$ cat config.mk
export PLATFORM = ihp-sg13g2
export DESIGN_NAME = letc_core_stage_writeback_flat
export DESIGN_NICKNAME = d
export VERILOG_FILES = /design/src/rtl/letc_core_stage_writeback.sv /design/src/rtl/letc_core_stage_writeback_if.sv /design/src/flat_wrapper.sv
export SDC_FILE = /design/constraint.sdc
export NUM_CORES = 1
export LEC_CHECK = 0
export BUFFER_PORTS_ARGS = -buffer_cell sg13g2_buf_2
export CAP_MARGIN = 15
export CORE_AREA = 24 24 289 187
export CTS_CLUSTER_SIZE = 5
export DETAILED_ROUTE_END_ITERATION = 8
export DIE_AREA = 0 0 313 211
export PLACE_DENSITY = 0.82
export SLEW_MARGIN = 30
export SYNTH_ARGS = -nofsm -noshare
export SYNTH_HDL_FRONTEND = slang
export SYNTH_SLANG_ARGS = --single-unit
$ cat constraint.sdc
create_clock -name clk -period 1.65 [get_ports clk]
set_input_delay 0.165 -clock clk [delete_from_list [all_inputs] [get_ports clk]]
set_output_delay 0.165 -clock clk [all_outputs]
set_load 0.01 [all_outputs]
$ cat src/rtl/letc_core_stage_writeback.sv
// rtl/letc_core_stage_writeback.sv - LETC core writeback stage: load extraction, rd/CSR writes, forwarding, instret
package letc_core_pkg;
  typedef enum logic [1:0] {
    RD_SRC_ALU  = 2'd0,
    RD_SRC_CSR  = 2'd1,
    RD_SRC_MEM  = 2'd2,
    RD_SRC_RSVD = 2'd3
  } rd_src_e;

  typedef enum logic [1:0] {
    MEM_OP_NOP   = 2'd0,
    MEM_OP_LOAD  = 2'd1,
    MEM_OP_STORE = 2'd2,
    MEM_OP_AMO   = 2'd3
  } mem_op_e;

  typedef enum logic [2:0] {
    SIZE_BYTE   = 3'd0,
    SIZE_HALF   = 3'd1,
    SIZE_WORD   = 3'd2,
    SIZE_BYTE_U = 3'd4,
    SIZE_HALF_U = 3'd5
  } mem_size_e;

  localparam logic [11:0] CSR_MINSTRET  = 12'hB02;
  localparam logic [11:0] CSR_MINSTRETH = 12'hB82;

  typedef struct packed {
    logic [31:0] pc;
    rd_src_e     rd_src;
    logic [4:0]  rd_idx;
    logic        rd_we;
    logic        csr_expl_wen;
    logic [11:0] csr_idx;
    logic [31:0] csr_old_val;
    logic [31:0] csr_new_val;
    logic [31:0] alu_result;
    logic [31:0] mem_rdata;
    mem_op_e     mem_op;
    mem_size_e   mem_size;
    logic [31:0] mem_wdata;
`ifdef SIMULATION
    logic        sim_exit_req;
`endif
  } m2_to_w_s;
endpackage

module letc_core_stage_writeback
  import letc_core_pkg::*;
#(
  parameter logic [63:0] INSTRET_RST = 64'h0
) (
  input  logic        clk,
  input  logic        rst_n,
  output logic        w_ready,
  input  logic        w_flush,
  input  logic        w_stall,
  input  logic        m2_to_w_valid,
  input  m2_to_w_s    m2_to_w,
  output logic        rf_we,
  output logic [4:0]  rf_waddr,
  output logic [31:0] rf_wdata,
  output logic        csr_we,
  output logic [11:0] csr_waddr,
  output logic [31:0] csr_wdata,
  letc_core_forwarder_if.stage w_forwarder,
  output logic [63:0] instret
`ifdef SIMULATION
  ,
  output logic        sim_exit
`endif
);

  logic        ff_in_valid;
  m2_to_w_s    ff_in;
  logic        out_valid;
  logic [1:0]  off;
  logic [7:0]  ld_byte;
  logic [15:0] ld_half;
  logic [31:0] load_val;
  logic [31:0] rd_val;
  logic [63:0] instret_q;
  logic [63:0] instret_d;
  logic        unused_fields;

  assign w_ready = 1'b1;

  always_ff @(posedge clk) begin
    if (!rst_n) begin
      ff_in_valid <= 1'b0;
    end else if (!w_stall) begin
      ff_in_valid <= m2_to_w_valid;
    end
  end

  always_ff @(posedge clk) begin
    if (!w_stall) begin
      ff_in <= m2_to_w;
    end
  end

  // rst_n gating keeps the reset cycle itself free of architectural writes
  assign out_valid = rst_n && ff_in_valid && !w_flush && !w_stall;

  assign off     = ff_in.alu_result[1:0];
  assign ld_byte = ff_in.mem_rdata[{off, 3'b000} +: 8];
  assign ld_half = ff_in.mem_rdata[{off[1], 4'b0000} +: 16];

  always_comb begin
    load_val = ff_in.mem_rdata;
    if (ff_in.mem_op != MEM_OP_AMO) begin
      case (ff_in.mem_size)
        SIZE_BYTE:   load_val = {{24{ld_byte[7]}}, ld_byte};
        SIZE_BYTE_U: load_val = {24'h0, ld_byte};
        SIZE_HALF:   load_val = {{16{ld_half[15]}}, ld_half};
        SIZE_HALF_U: load_val = {16'h0, ld_half};
        default:     load_val = ff_in.mem_rdata;
      endcase
    end
  end

  always_comb begin
    rd_val = 32'hDEADBEEF;
    case (ff_in.rd_src)
      RD_SRC_ALU: rd_val = ff_in.alu_result;
      RD_SRC_CSR: rd_val = ff_in.csr_old_val;
      RD_SRC_MEM: rd_val = load_val;
      default:    rd_val = 32'hDEADBEEF;
    endcase
  end

  assign rf_we     = out_valid && ff_in.rd_we && (ff_in.rd_idx != 5'd0);
  assign rf_waddr  = ff_in.rd_idx;
  assign rf_wdata  = rd_val;

  assign csr_we    = out_valid && ff_in.csr_expl_wen;
  assign csr_waddr = ff_in.csr_idx;
  assign csr_wdata = ff_in.csr_new_val;

  // Every value is final by writeback, so availability is unconditional
  assign w_forwarder.instr_produces_rd = ff_in_valid && ff_in.rd_we;
  assign w_forwarder.rd_idx            = ff_in.rd_idx;
  assign w_forwarder.rd_val_avail      = 1'b1;
  assign w_forwarder.rd_val            = rd_val;

  // A software write to either counter half replaces that cycle's increment
  always_comb begin
    instret_d = instret_q;
    if (csr_we && (csr_waddr == CSR_MINSTRET)) begin
      instret_d[31:0] = csr_wdata;
    end else if (csr_we && (csr_waddr == CSR_MINSTRETH)) begin
      instret_d[63:32] = csr_wdata;
    end else if (out_valid) begin
      instret_d = instret_q + 64'd1;
    end
  end

  always_ff @(posedge clk) begin
    if (!rst_n) begin
      instret_q <= INSTRET_RST;
    end else begin
      instret_q <= instret_d;
    end
  end

  assign instret = instret_q;

  assign unused_fields = ^{ff_in.pc, ff_in.mem_wdata};

`ifdef SIMULATION
  always_ff @(posedge clk) begin
    if (!rst_n) begin
      sim_exit <= 1'b0;
    end else if (out_valid && ff_in.sim_exit_req) begin
      sim_exit <= 1'b1;
    end
  end

  always_ff @(posedge clk) begin
    if (out_valid && (ff_in.rd_src == RD_SRC_MEM) && (ff_in.mem_op != MEM_OP_AMO)) begin
      assert (!(((ff_in.mem_size == SIZE_HALF) || (ff_in.mem_size == SIZE_HALF_U)) && off[0]));
      assert (!((ff_in.mem_size == SIZE_WORD) && (off != 2'd0)));
    end
  end
`endif

endmodule

$ cat src/rtl/letc_core_stage_writeback_if.sv
// rtl/letc_core_stage_writeback_if.sv - forwarding source interface driven by a pipeline stage
interface letc_core_forwarder_if;
  logic        instr_produces_rd;
  logic [4:0]  rd_idx;
  logic        rd_val_avail;
  logic [31:0] rd_val;

  modport stage (
    output instr_produces_rd,
    output rd_idx,
    output rd_val_avail,
    output rd_val
  );

  modport consumer (
    input instr_produces_rd,
    input rd_idx,
    input rd_val_avail,
    input rd_val
  );
endinterface

$ cat src/flat_wrapper.sv
// flat-port wrapper written by rule: the top's interface ports become plain ports
module letc_core_stage_writeback_flat import letc_core_pkg::*;
#(
  parameter logic [63:0] INSTRET_RST = 64'h0
)
  (clk, rst_n, w_ready, w_flush, w_stall, m2_to_w_valid, m2_to_w, rf_we, rf_waddr, rf_wdata, csr_we, csr_waddr, csr_wdata, instret, w_forwarder_instr_produces_rd, w_forwarder_rd_idx, w_forwarder_rd_val_avail, w_forwarder_rd_val);
  letc_core_forwarder_if w_forwarder_i ();
  input  logic clk;
  input  logic rst_n;
  output logic w_ready;
  input  logic w_flush;
  input  logic w_stall;
  input  logic m2_to_w_valid;
  input  m2_to_w_s m2_to_w;
  output logic rf_we;
  output logic [4:0] rf_waddr;
  output logic [31:0] rf_wdata;
  output logic csr_we;
  output logic [11:0] csr_waddr;
  output logic [31:0] csr_wdata;
  output logic [63:0] instret;
  output wire logic [$bits(w_forwarder_i.instr_produces_rd)-1:0] w_forwarder_instr_produces_rd;
  output wire logic [$bits(w_forwarder_i.rd_idx)-1:0] w_forwarder_rd_idx;
  output wire logic [$bits(w_forwarder_i.rd_val_avail)-1:0] w_forwarder_rd_val_avail;
  output wire logic [$bits(w_forwarder_i.rd_val)-1:0] w_forwarder_rd_val;
  assign w_forwarder_instr_produces_rd = w_forwarder_i.instr_produces_rd;
  assign w_forwarder_rd_idx = w_forwarder_i.rd_idx;
  assign w_forwarder_rd_val_avail = w_forwarder_i.rd_val_avail;
  assign w_forwarder_rd_val = w_forwarder_i.rd_val;
  letc_core_stage_writeback #(.INSTRET_RST(INSTRET_RST)) u_core (.clk(clk), .rst_n(rst_n), .w_ready(w_ready), .w_flush(w_flush), .w_stall(w_stall), .m2_to_w_valid(m2_to_w_valid), .m2_to_w(m2_to_w), .rf_we(rf_we), .rf_waddr(rf_waddr), .rf_wdata(rf_wdata), .csr_we(csr_we), .csr_waddr(csr_waddr), .csr_wdata(csr_wdata), .w_forwarder(w_forwarder_i), .instret(instret));
endmodule
# Word level (Yosys, flattened, before mapping)
# Cells that the tools add are included.
word_totals:
  register_bits: 219
  in_bits: 223
  output_inout_bits: 187
  wordCells: 52
classes:
  n_addsub: 1
  bitwise: 1
  shifts: 2
  eq_ne: 9
  muxes: 7
  n_reduce_logical: 18
ops:
  columns: ["operator", "n"]
  rows:
  - ["two-way mux 32 bit", 4]
  - ["case mux 32 bit (4 select lines)", 1]
  - ["case mux 32 bit (3 select lines)", 1]
  - ["adder 64 x 1 -> 64 bit, second input constant", 1]
  - ["two-way mux 64 bit", 1]
  - ["indexed part select 32 x 6 -> 16 bit", 1]
  - ["indexed part select 32 x 6 -> 8 bit", 1]
  - ["== test 12 bit, second input constant", 2]
  - ["logical AND 1 bit", 9]
  - ["== test 3 bit, second input constant", 2]
  - ["nonzero test 5 bit", 1]
  - ["AND reduction 2 bit", 2]
  - ["nonzero test 2 bit", 2]
  - ["== test 3 x 1 -> 1 bit, second input constant", 1]
  - ["logical NOT 3 bit", 1]
  - ["== test 2 x 1 -> 1 bit, second input constant", 1]
  - ["== test 2 bit, second input constant", 1]
  - ["logical NOT 1 bit", 2]
  - ["logical NOT 2 bit", 1]
  - ["!= test 2 x 1 -> 1 bit, second input constant", 1]
  - ["!= test 2 bit, second input constant", 1]
  - ["NOT 1 bit", 1]

# Logic depth before layout (Yosys ltp)
depth:
  ltp_word: 7
  ltp_mapped: 10
  ltp_nobuf: 6

# Worst setup path after synthesis
# Ideal clock, no wire load.
synth_path:
  path_kind: "register to register"
  startpoint: "reg u_core.instret_q[15], in the netlist u_core.instret[15]"
  endpoint: "reg u_core.instret_q[54], in the netlist u_core.instret[54]"
  synth_period_minus_slack_ns: 1.520
  path_buffers: 3
  path_slack_ns: 0.130
  arrival_ns: 1.393
  path_stages_with_launch: 10
  required_ns: 1.523
  setup_time_ns: 0.127
  path_cell_list: "dfrbpq_1 > nand4_1 > nor4_2 > buf_4 > and4_1 > buf_8 > buf_16 > nand4_1 > a221oi_1 > a21oi_1"
synth_via:
  elab_chain_len: 3
synth_rtl:
  columns: ["item", "line", "text"]
  rows:
  - ["from (decl)", "letc_core_stage_writeback.sv:82", "logic [63:0] instret_q;"]
  - ["from (signal assigned)", "letc_core_stage_writeback.sv:162", "instret_q <= instret_d;"]
  - ["adder 64 x 1 -> 64 bit", "letc_core_stage_writeback.sv:154", "instret_d = instret_q + 64'd1;"]
  - ["two-way mux 64 bit", "letc_core_stage_writeback.sv:153", "end else if (out_valid) begin"]
  - ["two-way mux 32 bit", "letc_core_stage_writeback.sv:151", "end else if (csr_we && (csr_waddr == CSR_MINSTRETH)) begin"]
# Every way passes these cells. The select of a mux whose other input is x is not followed.
# A chain may end at the register's enable or synchronous reset.

# Worst setup path in the final report
layout_path:
  startpoint: "reg u_core.ff_in[70] (netlist bit)"
  endpoint: "out rf_wdata[30]"
layout_via:
  elab_chain_len: 4
  elab_cells_between_ends: 5
  cone_classes: "2 x shift; 3 x mux"
layout_rtl:
  columns: ["item", "line", "text"]
  rows:
  - ["from (decl)", "letc_core_stage_writeback.sv:75", "m2_to_w_s ff_in;"]
  - ["from (signal assigned)", "letc_core_stage_writeback.sv:98", "ff_in <= m2_to_w;"]
  - ["indexed part select 32 x 6 -> 16 bit / indexed part select 32 x 6 -> 8 bit (equally long branches)", "letc_core_stage_writeback.sv:107, letc_core_stage_writeback.sv:106", null]
  - ["case mux 32 bit (4 select lines) *", "letc_core_stage_writeback.sv:112", "case (ff_in.mem_size)"]
  - ["two-way mux 32 bit *", "letc_core_stage_writeback.sv:111", "if (ff_in.mem_op != MEM_OP_AMO) begin"]
  - ["case mux 32 bit (3 select lines) *", "letc_core_stage_writeback.sv:124", "case (ff_in.rd_src)"]
  - ["to (decl)", "flat_wrapper.sv:17", "output logic [31:0] rf_wdata;"]
# Every way passes the cells marked *; elsewhere a longest branch is shown, timed or not.

==> flow_summary.ini <==
[outcome]
status = finished with violations
violations = negative setup slack

[floorplan]
die_width_um = 313
coreArea_um2 = 42100
rows = 42
ioPinCount = 410
dieArea_um2 = 66000
tapCellCount = 0
initial_core_util_pct = 52.7
die_y_um = 211

[sta]
fin_worst_skew_ns = 0.0133
period_share_pct = 111
min_period_ns = 1.83
drv_fanout = 0
layout_setup_ws_ns = -0.181
rsz0062_at_grt = yes
tightest_slew_ns = 0.439
slew_headroom_pct = 82.5
tns_ns = -4.66
hold_viol = 0
setup_violations = 52
slew_viol_final = 0
fmax_mhz = 546

[worst_setup_path]
crit_path_end_kind = output port
crit_chain = mux4_1 -> nand2_2 -> a221oi_1 -> buf_2 -> or2_1 -> buf_8 -> a21oi_2 -> o21ai_1 -> buf_2
critical_path.slowest_cell = mux4_1
reg2reg_depth = 9
worst-path-stages = 9
crit_type = reg2out
path_buf_inv = 3
worstReg2RegStart = u_core.instret[23]$_SDFFE_PN0P_
cp-start-kind = flip-flop
slowest_delay_ns = 0.23
critPathTopFamily = compound AO/OA/AOI/OAI gates
ff2ff_setup_slack_ns = 0.02
crit_end = rf_wdata[30]
required_ns = 1.48
crit_arrival_ns = 1.67
path_common_cell = buf_2
crit_path_start = u_core.ff_in[70]$_DFFE_PN_
cp_max_fo = 8
r2r_end = u_core.instret[53]$_SDFFE_PN0P_

[placement]
hpwl_um = 52000
dpl-instance-area_um2 = 26800
pre_cts_ws_ns = -0.0197
routabilityCongestion = 0.606
portBuffers = 343

[logic_synthesis]
synth_area_leaders = dfrbpq_1 48%, mux2_1 16%, buf_1 5.8%
synthesis.area_um2 = 22200
postSynth.topFlopCell = dfrbpq_1
yosysMostFrequentCell = dfrbpq_1
yosysWarnings = 1
synth_cell_type_count = 34
ys_seq_area_share_pct = 48.4
yosysTopAreaCellShare_pct = 48.4
synth_area_leader_cell = dfrbpq_1
synth.avg_cell_area_um2 = 17.6
synth_seq_cells = 219
synth_common_cells = 219 x dfrbpq_1, 198 x mux2_1, 178 x buf_1
syn_inst = 1262

[routing]
postRouteAntennaNets = 0
vias_per_cell = 6.08
drtIter0Drc = 860
drc_errors = 0
vias = 11637
drtPass1Iterations = 5
wirelength_um = 65200
wire_per_inst_um = 34.1

[global_route]
overflow = 0
grt_pass1_wl_um = 92200
first_global_vias = 11631
antenna_found_initial = 0
track_usage_pct = 12.3
grt_max_degree = 9

[cts]
clkTransAtPathRegs_ns = 0.02
clk_path_buf_depth = 3
clock_latency_ns = 0.33
cts_tree = built
cts.sinks = 219
h-tree-depth = 3
cts_root_buffer = buf_8
numCtsBuffers = 53

[worst_hold_path]
hp-class = in2reg
hold_start = m2_to_w[46]

[finish]
regArea_um2 = 10700
num_antenna_cells = 0
multi_input_area_um2 = 9840
postLayoutCellArea_um2 = 29900
fin_util_pct = 71.1
syn_to_final_growth_pct = 35.0
fin_nets = 2135
drive_above_1_share_pct = 26.3
fillers = 1871

[power_and_ir_drop]
p_per_area_nw_per_um2 = 533
leakagePower_nw = 995
peakVddDrop_mv = 12.6

[run]
cap_violations = 0
==> worst min path at each step <==
stage / depth (start not counted) / to / slack, ns
floorplan: 2 / u_core.ff_in_valid$_SDFFE_PN0N_ / 0.28
global placement: 1 / u_core.ff_in[80]$_DFFE_PN_ / 0.31
detailed placement: 1 / u_core.ff_in[78]$_DFFE_PN_ / 0.31
CTS: 2 / u_core.csr_wdata[7]$_DFFE_PN_ / 0.004
global route: 2 / u_core.ff_in[134]$_DFFE_PN_ / 0.0009
finish: 2 / u_core.ff_in[46]$_DFFE_PN_ / 0.04
==> per-layer routing <==
layer   GRT usage [%]  vias up  wire, µm
Metal3           20.8      580     29600
Metal5         0.0827        -       163
Metal2           28.3     5356     31700
Metal4          0.704       20      3700
Metal1              -     5681         -
==> cells in the final DEF, fill, tap and decap left out, types with 5 or more instances in the layout <==
master / count
nor4_2: 9
nor3_2: 6
nor2_1: 49
nor4_1: 12
buf_8: 21
buf_16: 48
dfrbpq_2: 9
buf_2: 371
and2_1: 19
inv_1: 28
nor2b_1: 23
nand2b_1: 17
tiehi: 221
nor3_1: 21
nand2_1: 67
dfrbpq_1: 210
nand3_1: 39
buf_4: 8
and3_1: 11
and4_1: 11
a21oi_2: 13
and4_2: 6
a21o_1: 25
buf_1: 178
a221oi_1: 22
a21oi_1: 73
dlygate4sd3_1: 8
nand4_1: 34
a22oi_1: 33
mux2_1: 197
o21ai_1: 85
nand3b_1: 11
or2_1: 5
==> flip-flops by register name, summed over array words and instances (netlist names) <==
signal / flops
u_core.instret: 64
u_core.csr_wdata: 32
u_core.ff_in_valid: 1
u_core.rf_waddr: 5
u_core.ff_in: 105
u_core.csr_waddr: 12
==> cell families (layout without fill, tap and decap cells) <==
group,Yosys count,in the layout,synth area share (%)
DFF,219,219,48.4
AOI/OAI and AO/OA,253,253,11.6
xor gates and xnor gates,4,4,0.262
other,1,221,0.0328
buffers and inverters,229,662,8.02
and+or+nand+nor,357,357,15.3
muxes,199,199,16.4
==> timing repair <==
item / 4_1_cts / 5_1_grt
setup endpoints to repair: 70 / 100
hold endpoints to repair: 0 / 8
hold buffers: 0 / 8
setup buffers: 10 / 29
gates resized for setup: 18 / 57
pin swaps: 17 / 46
==> final cells by class <==
class / count / area share, %
clock buffer: 57 / 7.99
clock inverter: 1 / 0.0182
inverter: 27 / 0.491
multi-input combinational: 813 / 32.9
sequential: 219 / 35.9
tie: 221 / 5.36
timing repair buffer: 577 / 17.3
==> stage by stage <==
| stage | total power, mW | hold slack [ns] | instances |
|---|---|---|---|
| 2_1_floorplan | 8.66 | 0.275 | 1482 |
| 3_3_place_gp | 9.31 | 0.308 | 1812 |
| 3_5_place_dp | 9.37 | 0.309 | 1812 |
| 4_1_cts | 15.9 | 0.00402 | 1878 |
| 5_1_grt | 16.4 | 0.000946 | 1915 |
| 6_report | 16.0 | 0.0374 | 1915 |
==> power by group <==
| part | switching [mW] | internal, mW | total [mW] |
|---|---|---|---|
| combinational | 0.840 | 0.811 | 1.65 |
| clock | 1.92 | 4.59 | 6.51 |
| sequential | 0.258 | 7.54 | 7.80 |
| total | 3.02 | 12.9 | 16.0 |
Note: power is estimated with default switching activity, not from simulation.
